`src/rtl/legv8_multicycle_control.sv`:
```
// Main control FSM for the multicycle LEGv8 datapath: opcode decode, state
// sequencing, datapath enables, retired-instruction count and illegal flag.
module legv8_multicycle_control #(
  parameter int CNT_W = 16
) (
  input  logic             clk,
  input  logic             rst_n,
  input  logic [31:0]      instr,
  input  logic             zero,
  input  logic             mem_ready,
  output logic [1:0]       alu_op,
  output logic             alu_src_a,
  output logic [1:0]       alu_src_b,
  output logic [1:0]       pc_source,
  output logic             pc_we,
  output logic             ior_d,
  output logic             mem_read,
  output logic             mem_write,
  output logic             ir_write,
  output logic             reg_write,
  output logic             mem_to_reg,
  output logic             reg2loc,
  output logic [3:0]       state,
  output logic [CNT_W-1:0] retired,
  output logic             illegal
);

  localparam logic [3:0] S_INIT     = 4'd0;
  localparam logic [3:0] S_FETCH    = 4'd1;
  localparam logic [3:0] S_DECODE   = 4'd2;
  localparam logic [3:0] S_MEMADDR  = 4'd3;
  localparam logic [3:0] S_MEMREAD  = 4'd4;
  localparam logic [3:0] S_MEMWB    = 4'd5;
  localparam logic [3:0] S_MEMWRITE = 4'd6;
  localparam logic [3:0] S_EXEC     = 4'd7;
  localparam logic [3:0] S_RWB      = 4'd8;
  localparam logic [3:0] S_BRANCH   = 4'd9;
  localparam logic [3:0] S_JUMP     = 4'd10;

  logic [3:0]       state_r;
  logic [3:0]       next_state_s;
  logic [CNT_W-1:0] retired_r;
  logic             illegal_r;
  logic             is_rtype_s;
  logic             is_ldur_s;
  logic             is_stur_s;
  logic             is_cbz_s;
  logic             is_b_s;
  logic             retire_s;
  logic             illegal_set_s;
  logic             unused_instr_s;

  assign is_rtype_s = (instr[31:21] == 11'b10001011000) ||
                      (instr[31:21] == 11'b11001011000) ||
                      (instr[31:21] == 11'b10001010000) ||
                      (instr[31:21] == 11'b10101010000);
  assign is_ldur_s  = (instr[31:21] == 11'b11111000010);
  assign is_stur_s  = (instr[31:21] == 11'b11111000000);
  assign is_cbz_s   = (instr[31:24] == 8'b10110100);
  assign is_b_s     = (instr[31:26] == 6'b000101);
  assign unused_instr_s = ^instr[20:0];

  // State register; reset lands in INIT so every decoded output is 0 at once.
  always_ff @(posedge clk or negedge rst_n) begin
    if (!rst_n) begin
      state_r <= S_INIT;
    end else begin
      state_r <= next_state_s;
    end
  end

  // Next-state logic; instr is only consulted from DECODE onward.
  always_comb begin
    next_state_s = S_INIT;
    case (state_r)
      S_INIT:     next_state_s = S_FETCH;
      S_FETCH:    next_state_s = mem_ready ? S_DECODE : S_FETCH;
      S_DECODE: begin
        if (is_ldur_s || is_stur_s) begin
          next_state_s = S_MEMADDR;
        end else if (is_rtype_s) begin
          next_state_s = S_EXEC;
        end else if (is_cbz_s) begin
          next_state_s = S_BRANCH;
        end else if (is_b_s) begin
          next_state_s = S_JUMP;
        end else begin
          next_state_s = S_FETCH;
        end
      end
      S_MEMADDR: begin
        if (is_ldur_s) begin
          next_state_s = S_MEMREAD;
        end else if (is_stur_s) begin
          next_state_s = S_MEMWRITE;
        end else begin
          next_state_s = S_FETCH;
        end
      end
      S_MEMREAD:  next_state_s = mem_ready ? S_MEMWB : S_MEMREAD;
      S_MEMWB:    next_state_s = S_FETCH;
      S_MEMWRITE: next_state_s = mem_ready ? S_FETCH : S_MEMWRITE;
      S_EXEC:     next_state_s = S_RWB;
      S_RWB:      next_state_s = S_FETCH;
      S_BRANCH:   next_state_s = S_FETCH;
      S_JUMP:     next_state_s = S_FETCH;
      default:    next_state_s = S_INIT;
    endcase
  end

  // Illegal opcodes return to FETCH straight from DECODE, so they never retire.
  assign retire_s = (next_state_s == S_FETCH) &&
                    ((state_r == S_MEMWB) || (state_r == S_MEMWRITE) ||
                     (state_r == S_RWB)   || (state_r == S_BRANCH)   ||
                     (state_r == S_JUMP));
  assign illegal_set_s = (state_r == S_DECODE) && !(is_ldur_s || is_stur_s ||
                         is_rtype_s || is_cbz_s || is_b_s);

  // Retired-instruction counter (wraps) and sticky illegal-opcode flag.
  always_ff @(posedge clk or negedge rst_n) begin
    if (!rst_n) begin
      retired_r <= {CNT_W{1'b0}};
      illegal_r <= 1'b0;
    end else begin
      if (retire_s) begin
        retired_r <= retired_r + {{(CNT_W-1){1'b0}}, 1'b1};
      end
      if (illegal_set_s) begin
        illegal_r <= 1'b1;
      end
    end
  end

  // Moore output decode; FETCH and BRANCH qualify their PC write with inputs.
  always_comb begin
    alu_op     = 2'b00;
    alu_src_a  = 1'b0;
    alu_src_b  = 2'b00;
    pc_source  = 2'b00;
    pc_we      = 1'b0;
    ior_d      = 1'b0;
    mem_read   = 1'b0;
    mem_write  = 1'b0;
    ir_write   = 1'b0;
    reg_write  = 1'b0;
    mem_to_reg = 1'b0;
    case (state_r)
      S_FETCH: begin
        mem_read  = 1'b1;
        alu_src_b = 2'b01;
        ir_write  = mem_ready;
        pc_we     = mem_ready;
      end
      S_DECODE:   alu_src_b = 2'b11;
      S_MEMADDR: begin
        alu_src_a = 1'b1;
        alu_src_b = 2'b10;
      end
      S_MEMREAD: begin
        mem_read = 1'b1;
        ior_d    = 1'b1;
      end
      S_MEMWB: begin
        reg_write  = 1'b1;
        mem_to_reg = 1'b1;
      end
      S_MEMWRITE: begin
        mem_write = 1'b1;
        ior_d     = 1'b1;
      end
      S_EXEC: begin
        alu_src_a = 1'b1;
        alu_op    = 2'b10;
      end
      S_RWB:      reg_write = 1'b1;
      S_BRANCH: begin
        alu_src_a = 1'b1;
        alu_op    = 2'b01;
        pc_source = 2'b01;
        pc_we     = zero;
      end
      S_JUMP: begin
        pc_source = 2'b10;
        pc_we     = 1'b1;
      end
      default: begin
        alu_op = 2'b00;
      end
    endcase
  end

  assign reg2loc = (state_r != S_INIT) && (is_stur_s || is_cbz_s);
  assign state   = state_r;
  assign retired = retired_r;
  assign illegal = illegal_r;

endmodule
```
`config.mk`:
```
export PLATFORM = ihp-sg13g2
export DESIGN_NAME = legv8_multicycle_control
export DESIGN_NICKNAME = d
export VERILOG_FILES = /design/src/rtl/legv8_multicycle_control.sv
export SDC_FILE = /design/constraint.sdc
export NUM_CORES = 1
export LEC_CHECK = 0
export ABC_AREA = 1
export BUFFER_PORTS_ARGS = -buffer_cell sg13g2_buf_2
export CAP_MARGIN = 20
export CORE_MARGIN = 20
export CORE_UTILIZATION = 50
export CTS_CLUSTER_DIAMETER = 30
export DETAILED_ROUTE_END_ITERATION = 10
export PLACE_DENSITY = 0.87
export REMOVE_ABC_BUFFERS = 1
export SLEW_MARGIN = 25
export SYNTH_ARGS = -nofsm -noshare
export SYNTH_HDL_FRONTEND = slang
export SYNTH_SLANG_ARGS = --single-unit
```
`constraint.sdc`:
```
create_clock -name clk -period 3.18 [get_ports clk]
set_input_delay 0.636 -clock clk [delete_from_list [all_inputs] [get_ports clk]]
set_output_delay 0.636 -clock clk [all_outputs]
set_load 0.01 [all_outputs]
```
# Word-level counts from Yosys, hierarchy flattened
# Index checks and enable logic that the tools add are counted.
# Widths: inputs -> output; s select.
totals:
  ram_bits: 0
  latchBits: 0
  out_inout_bits: 36
  memories: 0
  wordCells: 67
  mem_bits_ro: 0
  reg_bits: 21
  inputBits: 36
classes:
  shift: 0
  addsub: 1
  div: 0
  eq_ne: 19
  n_mul: 0
  reduce_logical: 23
  magnitude_cmp: 0
  n_mux: 21
  bitwise: 0
ops:
  columns: ["cell", "n"]
  rows:
  - ["$eq 11x11->1 const B", 6]
  - ["$pmux 4 s7", 1]
  - ["$add 16x1->16 const B", 1]
  - ["$eq 4x3->1 const B", 4]
  - ["$mux 4", 4]
  - ["$eq 4x4->1 const B", 3]
  - ["$logic_or 1x1->1", 12]
  - ["$mux 3", 3]
  - ["$eq 4x1->1 const B", 2]
  - ["$eq 4x2->1 const B", 2]
  - ["$eq 8x8->1 const B", 1]
  - ["$mux 1", 8]
  - ["$pmux 2 s2", 2]
  - ["$eq 6x3->1 const B", 1]
  - ["$pmux 2 s3", 1]
  - ["$reduce_or 2->1", 3]
  - ["$reduce_or 5->1", 1]
  - ["$logic_not 4->1", 1]
  - ["$reduce_bool 4->1", 1]
  - ["$logic_and 1x1->1", 3]
  - ["$pmux 1 s3", 1]
  - ["$reduce_or 3->1", 1]
  - ["$mux 2", 1]
  - ["$logic_not 1->1", 1]

# Depth between registers and ports, before layout
# Gate-level depths: netlist (run 1).
depth:
  ltp_word: 9
  depth_mapped: 11

# Least setup slack after synthesis (run 1)
# No wires, ideal clock.
synth_path:
  path_kind: "input to output"
  start: "in instr[29]"
  end: "out reg2loc"
  t_required_ns: 2.544
  path_buffers: 0
  arrival_time_ns: 1.143
  path_stages: 8
  slack_ns: 1.401
  path_cell_list: "inv_1 nor2_1 nand2_1 nor2_1 nand2_1 nor2_1 nor2_1 nor2_1"
synth_via:
  elab_chain_cells: 3
  word_cells_on_any_way: 4
  cone_classes: "2 x eq/ne; 2 x reduce/logical"
synth_rtl:
  columns: ["element", "line", "source"]
  rows:
  - ["start, declared", "8", "input logic [31:0] instr,"]
  - ["$eq 11x11->1 / $eq 8x8->1 (equally long branches)", "58, 59", null]
  - ["$logic_or 1x1->1 (*)", "192", "assign reg2loc = (state_r != S_INIT) && (is_stur_s || is_cbz_s);"]
  - ["$logic_and 1x1->1 (*)", "192", null]
  - ["end, declared", "22", "output logic reg2loc,"]
# Mark *: on every way between the ends. The rest lies on a longest branch, timed or not.

# Final worst setup path (run 1)
# Same ends and word-level chain as after synthesis.

==> results.py, run 1 <==
metrics = {
    "run_status": {
        "status": "finished clean",
    },
    "clock_tree": {
        "cts_root_buffer": "buf_2",
        "ctsResizeCount": 0,
        "cts_hold_buffers": 0,
        "clk_latency_ns": 0.19,
        "cts_max_level": 2,
        "clk_path_buf_depth": 2,
        "numCtsBuffers": 5,
        "cts.sinks": 21,
        "clkTransAtPathRegs_ns": 0.05,
        "tritoncts": "built",
        "cts_setup_buffers": 0,
    },
    "setup_path": {
        "r2r.worst_path.cells": 8,
        "crit_slowest_cell": "nand2_1",
        "crit_top_cell": "nor2_1",
        "crit_required_ns": 2.54,
        "worstSetupPathType": "in -> out",
        "cp_slowest_stage_delay_ns": 0.11,
        "crit_family": "simple AND/OR/NAND/NOR gates",
        "worstPathArrival_ns": 1.38,
        "crit_buf_inv": 3,
        "cp_cell_sequence": "buf_2 -> inv_1 -> nor2_1 -> nand2_1 -> nor2_1 -> nand2_1 -> nor2_1 -> nor2_1 -> nor2_1 -> buf_2",
        "reg2reg_slack_ns": 1.62,
        "r2r-start": "state[3]",
        "start_kind": "input pin",
        "worstSetupEndpointType": "output pin",
        "r2r-end": "retired[14]",
        "path_max_fanout": 3,
    },
    "pwr": {
        "power_leakage_nw": 95.0,
        "intPower_uw": 454,
        "max-vdd-ir-drop_v": 0.00115,
        "clkPwrFrac_pct": 14.8,
        "swShare_pct": 23.7,
        "cellPowerDensity_nw_per_um2": 221,
        "pwr-share-seq_pct": 65.0,
        "switchingPower_uw": 141,
        "comb_power_share_pct": 20.2,
    },
    "place": {
        "hpwlAfterDp_um": 4010,
        "portBuffers": 50,
        "preCtsSetupSlack_ns": 1.20,
        "post-place-cells": 200,
        "globalplace.congestion": 0.610,
        "dpl_cell_area_um2": 2640,
    },
    "route": {
        "wl_per_cell_um": 22.4,
        "dr.pass1.iters": 4,
        "vias": 1172,
        "wl_um": 4650,
        "drcViolationCount": 0,
        "via_per_inst": 5.63,
        "ant_nets": 0,
        "drt_iter0_drc": 74,
    },
    "final_layout": {
        "layout_common_cells": "buf_2, inv_1, nand2_1, dfrbpq_1, nor2_1",
        "drive_above_1_share_pct": 29.8,
        "n_antenna_cell": 0,
        "area_delta_synth_final_pct": 23.9,
        "layout.cells.most_common": "buf_2",
        "nets": 243,
        "fin_area_um2": 2700,
        "stdcell_count": 208,
    },
    "synth": {
        "ys_seq_area_share_pct": 47.2,
        "ys_warn_count": 1,
        "synthCells": 149,
        "syn_avg_cell_area_um2": 14.6,
        "synth_seq_cells": 21,
        "synth.distinct_cells": 25,
        "synth_area_um2": 2180,
    },
    "floorplan": {
        "io_pins": 72,
        "die_w_um": 106,
        "die_h_um": 106,
        "rows": 16,
        "die-area_um2": 11200,
        "initial_utilization_pct": 54.8,
        "core_area_um2": 3980,
        "nWellTaps": 0,
    },
    "sta": {
        "setup_viol": 0,
        "max_slew.worst_pin.slew_ns": 0.391,
        "min_period_ns": 2.02,
        "slew_headroom_pct": 84.4,
        "clock_skew_ns": 0.00869,
        "clock.fmax_ghz": 0.496,
        "slew_violations": 0,
        "rsz0062_at_grt": "no",
        "worst_slack_ns": 1.16,
        "finalSetupTns_ns": 0,
        "drv_fanout": 0,
        "hold_viol": 0,
        "min_period_over_period_pct": 63.4,
    },
    "min_path": {
        "min_path_cells": 1,
        "hold_path_end": "retired[15]",
        "min_from": "retired[15]",
        "hold_class": "reg -> reg",
    },
    "global_route": {
        "antenna_found_initial": 0,
        "grt_pass1_vias": 1167,
        "grt_first_pass_wirelength_um": 7280,
        "grt.overflow.total": 0,
        "grt_start_max_net_pins": 9,
        "track_usage_pct": 6.08,
    },
    "run": {
        "max_cap_viol_count": 0,
    },
}
-- per-stage QoR --
step | utilization, % | hold slack, ns | power (mW)
after floorplan | - | 0.285 | 0.452
after global placement | 66.4 | 0.268 | 0.508
after detailed placement | 66.4 | 0.272 | 0.514
after CTS | 67.9 | 0.288 | 0.598
after global routing | 67.9 | 0.305 | 0.623
final | 67.9 | 0.283 | 0.596
-- per-layer routing --
layer	up-vias	track usage (%)	wire length, um
Metal5	-	0	0
Metal4	0	0	160
Metal3	34	9.05	2050
Metal1	616	-	-
Metal2	522	16.2	2440
-- final cells by class --
type                            count  area (um^2)
Fill cell                         197         1280
Sequential cell                    21         1030
Multi-Input combinational cell    106         1030
Timing Repair Buffer               53          475
Inverter                           20          111
Clock buffer                        5         45.4
Clock inverter                      3         16.3
-- cell families (layout without fill, tap and decap cells) --
kind of cell | after synthesis | after routing | synth area share (%)
and+or+nand+nor | 82 | 82 | 33.2
DFF | 21 | 21 | 47.2
AOI/OAI and AO/OA | 9 | 9 | 3.83
buffers and inverters | 22 | 81 | 5.82
xor gates and xnor gates | 15 | 15 | 9.98
-- worst max path at each step --
stage                     depth (start not counted)  startpoint  endpoint  slack [ns]
after detailed placement                          9   instr[23]   reg2loc        1.20
after floorplan                                   8   instr[29]   reg2loc        1.40
after global routing                             10   instr[29]   reg2loc        1.04
after global placement                           10   instr[29]   reg2loc        1.22
final                                            10   instr[29]   reg2loc        1.16
after CTS                                         9   instr[23]   reg2loc        1.20
-- sequential cells by signal, indices dropped and copies added (netlist names) --
register / cells
retired: 16
state: 4
illegal: 1
-- power by group through the flow --
| stage | sequential [mW] | clock (mW) | combinational (mW) |
|---|---|---|---|
| after floorplan | 0.393 | 0 | 0.0592 |
| after global placement | 0.392 | 0 | 0.116 |
| after CTS | 0.387 | 0.0904 | 0.120 |
| after global routing | 0.389 | 0.102 | 0.132 |
| after detailed placement | 0.393 | 0 | 0.120 |
| final | 0.387 | 0.0881 | 0.120 |
-- synth_stat cells --
cell type  instances  area [um^2]
dfrbpq_1          21         1030
nand2_1           21          152
inv_1             19          103
nor2_1            19          138
xnor2_1           12          174
nand3_1           10         90.7
nor3_1             9         81.6
o21ai_1            6         54.4
nand4_1            5         54.4
nand2b_1           3         27.2
nor3_2             3         49.0
xor2_1             3         43.5
a21oi_1            2         18.1
and3_1             2         25.4
nand2_2            2         21.8
nand3b_1           2         25.4
nor2b_1            2         18.1
a22oi_1            1         10.8
and2_1             1         9.07
buf_1              1         7.26
buf_2              1         9.07
inv_2              1         7.26
nor2_2             1         10.9
nor4_1             1         10.9
or2_1              1         9.07
Power figures use the tool's default switching activity.
==> run 2: changes to the inputs <==
- CORE_UTILIZATION: 50 -> 46
- PLACE_DENSITY: 0.87 -> 0.81
- clock period: 3.18 -> 2 ns (I/O delays scaled with it)
==> run 2 against run 1 <==
First-iteration DRC count increased by 2.7%. Core utilization fell by 6.7 points. Critical path depth unchanged. Worst setup slack lost 0.70 ns. Clock power grew 62%. Non-clock buffer count did not move. Cell area stayed put. Flip-flop and latch count did not move. Register-to-register slack lost 1.1 ns. Sequential share of layout area is the same. Worst hold slack improved by 0.0067 ns. Global-route usage decreased by 0.13 points. Critical path type unchanged. Largest cell class unchanged. Largest power group unchanged.
==> results.py, run 2 (synthesis gave the netlist of run 1 again) <==
metrics = {
    "setup_path": {
        "crit_family": "simple AND/OR/NAND/NOR gates",
        "worstSetupEndpointType": "output pin",
        "crit_buf_inv": 3,
        "crit_required_ns": 1.60,
        "worstSetupPathType": "in -> out",
        "path_max_fanout": 3,
        "r2r-end": "retired[14]",
        "crit_top_cell": "nor2_1",
        "crit_slowest_cell": "nand2_1",
        "cp_cell_sequence": "buf_2 -> inv_1 -> nor2_1 -> nand2_1 -> nor2_1 -> nand2_1 -> nor2_1 -> nor2_1 -> nor2_1 -> buf_2",
        "cp_slowest_stage_delay_ns": 0.10,
        "worstPathArrival_ns": 1.13,
        "start_kind": "input pin",
        "r2r-start": "state[1]",
        "reg2reg_slack_ns": 0.53,
        "r2r.worst_path.cells": 6,
        "crit_cells": 10,
    },
    "route": {
        "drt_iter0_drc": 76,
        "drt-metal2-wl_um": 2880,
        "top_layer_used": "Metal4",
        "via_per_inst": 5.43,
        "drcViolationCount": 0,
        "vias": 1129,
        "wl_metal3_um": 1840,
        "dr.pass1.iters": 4,
        "wl_per_cell_um": 23.1,
        "wl_um": 4800,
        "ant_nets": 0,
        "dr_wl_metal4_um": 73,
    },
    "final_layout": {
        "nets": 243,
        "layout.cells.most_common": "buf_2",
        "area_delta_synth_final_pct": 23.9,
        "layout_common_cells": "buf_2, inv_1, nand2_1, dfrbpq_1, nor2_1",
        "largest_reg_flops": 16,
        "fin_util_pct": 61.3,
        "n_antenna_cell": 0,
        "drive_above_1_share_pct": 29.8,
    },
    "clock_tree": {
        "cts.sinks": 21,
        "cts_setup_buffers": 0,
        "clkTransAtPathRegs_ns": 0.06,
        "cts_max_level": 2,
        "clk_path_buf_depth": 2,
        "cts_root_buffer": "buf_2",
        "tritoncts": "built",
        "numCtsBuffers": 5,
        "clk_latency_ns": 0.20,
        "ctsResizeCount": 0,
        "cts_hold_buffers": 0,
    },
    "sta": {
        "finalSetupTns_ns": 0,
        "setup_viol": 0,
        "rsz0062_at_grt": "no",
        "clock_skew_ns": 0.00558,
        "drv_fanout": 0,
        "worst_slack_ns": 0.466,
        "max_slew.worst_pin.slew_ns": 0.318,
        "clock.fmax_ghz": 0.652,
        "hold_viol": 0,
        "slew_headroom_pct": 87.3,
        "min_period_ns": 1.53,
        "min_period_over_period_pct": 76.7,
        "slew_violations": 0,
    },
    "place": {
        "globalplace.congestion": 0.560,
        "hpwlAfterDp_um": 4140,
        "portBuffers": 50,
        "preCtsSetupSlack_ns": 0.403,
    },
    "pwr": {
        "comb_power_share_pct": 20.2,
        "swShare_pct": 23.9,
        "intPower_uw": 722,
        "cellPowerDensity_nw_per_um2": 351,
        "switchingPower_uw": 227,
        "max-vdd-ir-drop_v": 0.00240,
        "power_leakage_nw": 120,
        "pwr-share-seq_pct": 64.7,
        "clkPwrFrac_pct": 15.1,
        "finalPower_uw": 949,
    },
    "global_route": {
        "track_usage_pct": 5.95,
        "grt_first_pass_wirelength_um": 7830,
        "grt_pass1_vias": 1169,
        "antenna_found_initial": 0,
        "grt.overflow.total": 0,
        "grt_start_max_net_pins": 9,
    },
    "run": {
        "max_cap_viol_count": 0,
    },
    "floorplan": {
        "core_area_um2": 4410,
        "nWellTaps": 0,
        "initial_utilization_pct": 49.4,
        "io_pins": 72,
        "die_h_um": 109,
        "die-area_um2": 11800,
        "rows": 17,
        "die_w_um": 109,
    },
    "min_path": {
        "min_from": "retired[15]",
        "min_path_cells": 1,
        "hold_class": "reg -> reg",
        "hold_path_end": "retired[15]",
    },
    "run_status": {
        "status": "finished clean",
    },
}
==> run 2: cell counts in the layout (fill, tap and decap cells not counted) <==
No cell type changed its count.
==> run 2: worst max path at each step <==
stage | start | end | slack [ns]
final | instr[29] | reg2loc | 0.47
after global routing | state[3] | pc_we | 0.30
after CTS | state[3] | pc_we | 0.46
after detailed placement | instr[29] | retired[3] | 0.40
after global placement | mem_ready | retired[15] | 0.47
after floorplan | instr[29] | retired[14] | 0.63
==> run 2: metal layers <==
layer / vias to the layer above / track usage [%]
Metal5: - / 0
Metal4: 0 / 0
Metal3: 24 / 7.86
Metal2: 490 / 17.2
Metal1: 615 / -
==> run 2: area by class of cell <==
| class | count | area (um^2) |
|---|---|---|
| Clock buffer | 5 | 45.4 |
| Sequential cell | 21 | 1030 |
| Clock inverter | 3 | 16.3 |
| Multi-Input combinational cell | 106 | 1030 |
| Inverter | 20 | 111 |
| Timing Repair Buffer | 53 | 475 |
| Fill cell | 242 | 1710 |
==> run 2: power by group through the flow <==
stage | combinational (mW) | clock (mW) | sequential, mW
floorplan | 0.0941 | 0 | 0.624
global placement | 0.187 | 0 | 0.624
detailed placement | 0.193 | 0 | 0.624
CTS | 0.194 | 0.147 | 0.614
global route | 0.211 | 0.162 | 0.617
finish | 0.192 | 0.143 | 0.614
==> run 2: worst register-to-register path, stage delays in order (launching register included) <==
cell and delay (ns):
dfrbpq_1 0.26, inv_1 0.14, o21ai_1 0.17, nand4_1 0.33
nor3_2 0.21, nand3_1 0.13, xnor2_1 0.11
==> run 2: through the flow <==
step / hold slack [ns] / cells / area, um^2
after floorplan: 0.285 / 147 / 2160
after global placement: 0.273 / 200 / 2640
after detailed placement: 0.272 / 200 / 2640
after CTS: 0.292 / 208 / 2700
after global routing: 0.313 / 208 / 2700
final: 0.290 / 208 / 2700
==> run 3: changes to the inputs <==
- clock period: 2 -> 1.5 ns (I/O delays scaled with it)
==> run 3 against run 2 <==
Total power is 37% higher. Largest cell class is now multi-input gates. Combinational power rose by 47%. Cell area up 2.0%. Critical endpoint is now pc_we. Critical path type is now reg -> out.
==> results.py, run 3 (synthesis gave the netlist of run 1 again) <==
metrics = {
    "final_layout": {
        "layout.cells.most_common": "buf_2",
        "fin_util_pct": 62.5,
        "stdcell_count": 213,
        "drive_above_1_share_pct": 31.9,
        "n_antenna_cell": 0,
        "fin_area_um2": 2760,
        "layout_common_cells": "buf_2, inv_1, nand2_1",
        "area_delta_synth_final_pct": 26.4,
        "nets": 248,
        "largest_reg_flops": 16,
    },
    "global_route": {
        "grt_pass1_vias": 1167,
        "grt_start_max_net_pins": 9,
        "grt.overflow.total": 0,
        "antenna_found_initial": 0,
        "track_usage_pct": 5.86,
        "grt_first_pass_wirelength_um": 7750,
    },
    "sta": {
        "min_period_over_period_pct": 94.2,
        "finalSetupTns_ns": 0,
        "setup_viol": 0,
        "drv_fanout": 0,
        "slew_violations": 0,
        "hold_viol": 0,
        "whs_ns": 0.291,
        "clock.fmax_ghz": 0.708,
        "max_slew.worst_pin.slew_ns": 0.284,
        "min_period_ns": 1.41,
        "clock_skew_ns": 0.00690,
        "rsz0062_at_grt": "yes",
        "slew_headroom_pct": 88.7,
    },
    "clock_tree": {
        "cts_max_level": 2,
        "cts_root_buffer": "buf_2",
        "clk_latency_ns": 0.19,
        "cts_hold_buffers": 0,
        "numCtsBuffers": 5,
        "tritoncts": "built",
        "clkTransAtPathRegs_ns": 0.06,
        "cts.sinks": 21,
        "clk_path_buf_depth": 2,
    },
    "setup_path": {
        "worstSetupEndpointType": "output pin",
        "crit_slowest_cell": "nor3_1",
        "crit_family": "simple AND/OR/NAND/NOR gates",
        "crit_buf_inv": 2,
        "r2r.worst_path.cells": 9,
        "worstPathArrival_ns": 1.11,
        "r2r-end": "retired[14]",
        "crit_cells": 6,
        "r2r-start": "retired[1]",
        "reg2reg_slack_ns": 0.12,
        "crit_end": "pc_we",
        "cp_cell_sequence": "inv_1 -> nand2_1 -> nor3_1 -> nand2_1 -> nand3b_1 -> buf_2",
        "worstSetupPathType": "reg -> out",
        "start_kind": "flop",
        "cp_slowest_stage_delay_ns": 0.27,
        "setup.worst_path.start": "state[2]",
        "crit_top_cell": "nand2_1",
        "crit_required_ns": 1.20,
        "path_max_fanout": 5,
    },
    "place": {
        "portBuffers": 50,
        "post-place-cells": 200,
        "globalplace.congestion": 0.559,
        "dpl_cell_area_um2": 2640,
        "hpwlAfterDp_um": 4100,
    },
    "pwr": {
        "cellPowerDensity_nw_per_um2": 471,
        "power_leakage_nw": 119,
        "max-vdd-ir-drop_v": 0.00430,
    },
    "route": {
        "dr.pass1.iters": 4,
        "drcViolationCount": 0,
        "wl_um": 4880,
        "drt_iter0_drc": 76,
        "wl_per_cell_um": 22.9,
        "vias": 1168,
        "ant_nets": 0,
        "via_per_inst": 5.48,
    },
    "floorplan": {
        "rows": 17,
        "initial_utilization_pct": 49.4,
        "io_pins": 72,
        "die-area_um2": 11800,
        "core_area_um2": 4410,
        "die_h_um": 109,
        "die_w_um": 109,
        "nWellTaps": 0,
    },
    "run": {
        "max_cap_viol_count": 0,
    },
    "run_status": {
        "status": "finished clean",
    },
    "min_path": {
        "hold_class": "reg -> reg",
    },
}
-- run 3: metrics by stage --
step	power [mW]	setup slack (ns)
6_report	1.30	0.0868
3_3_place_gp	1.08	0.168
5_1_grt	1.35	-0.0165
2_1_floorplan	0.958	0.180
3_5_place_dp	1.10	0.152
4_1_cts	1.28	0.0377
-- run 3: worst min-delay path by stage --
stage	start	endpoint	slack, ns	cells after the start
floorplan	retired[15]	retired[15]	0.29	1
global placement	retired[15]	retired[15]	0.27	1
detailed placement	retired[15]	retired[15]	0.27	1
finish	retired[15]	retired[15]	0.29	1
global route	retired[15]	retired[15]	0.31	1
CTS	retired[15]	retired[15]	0.29	1
-- run 3: area by class of cell --
type,instances,area [um^2]
clock buffer,5,45.4
clock inverter,3,16.3
fill,236,1650
inverter,20,111
multi-input combinational,106,1040
sequential,21,1030
timing repair buffer,58,515
-- run 3: power by group --
part | internal (mW) | switching (mW) | total (mW)
Combinational | 0.123 | 0.160 | 0.282
Clock | 0.0725 | 0.116 | 0.188
Sequential | 0.788 | 0.0390 | 0.827
-- run 3: what timing repair did --
item / in CTS / in global routing
setup endpoints to repair: 0 / 5
gates resized for setup: 0 / 4
setup buffers: 0 / 5
-- run 3: metal layers --
metal | vias up | part of all wire, % | track usage (%) | wire length, um
Metal4 | 0 | 1.8 | 0 | 89
Metal2 | 521 | 59 | 16.5 | 2880
Metal3 | 23 | 39 | 8.03 | 1920
Metal5 | - | 0 | 0 | 0
Metal1 | 624 | - | - | -
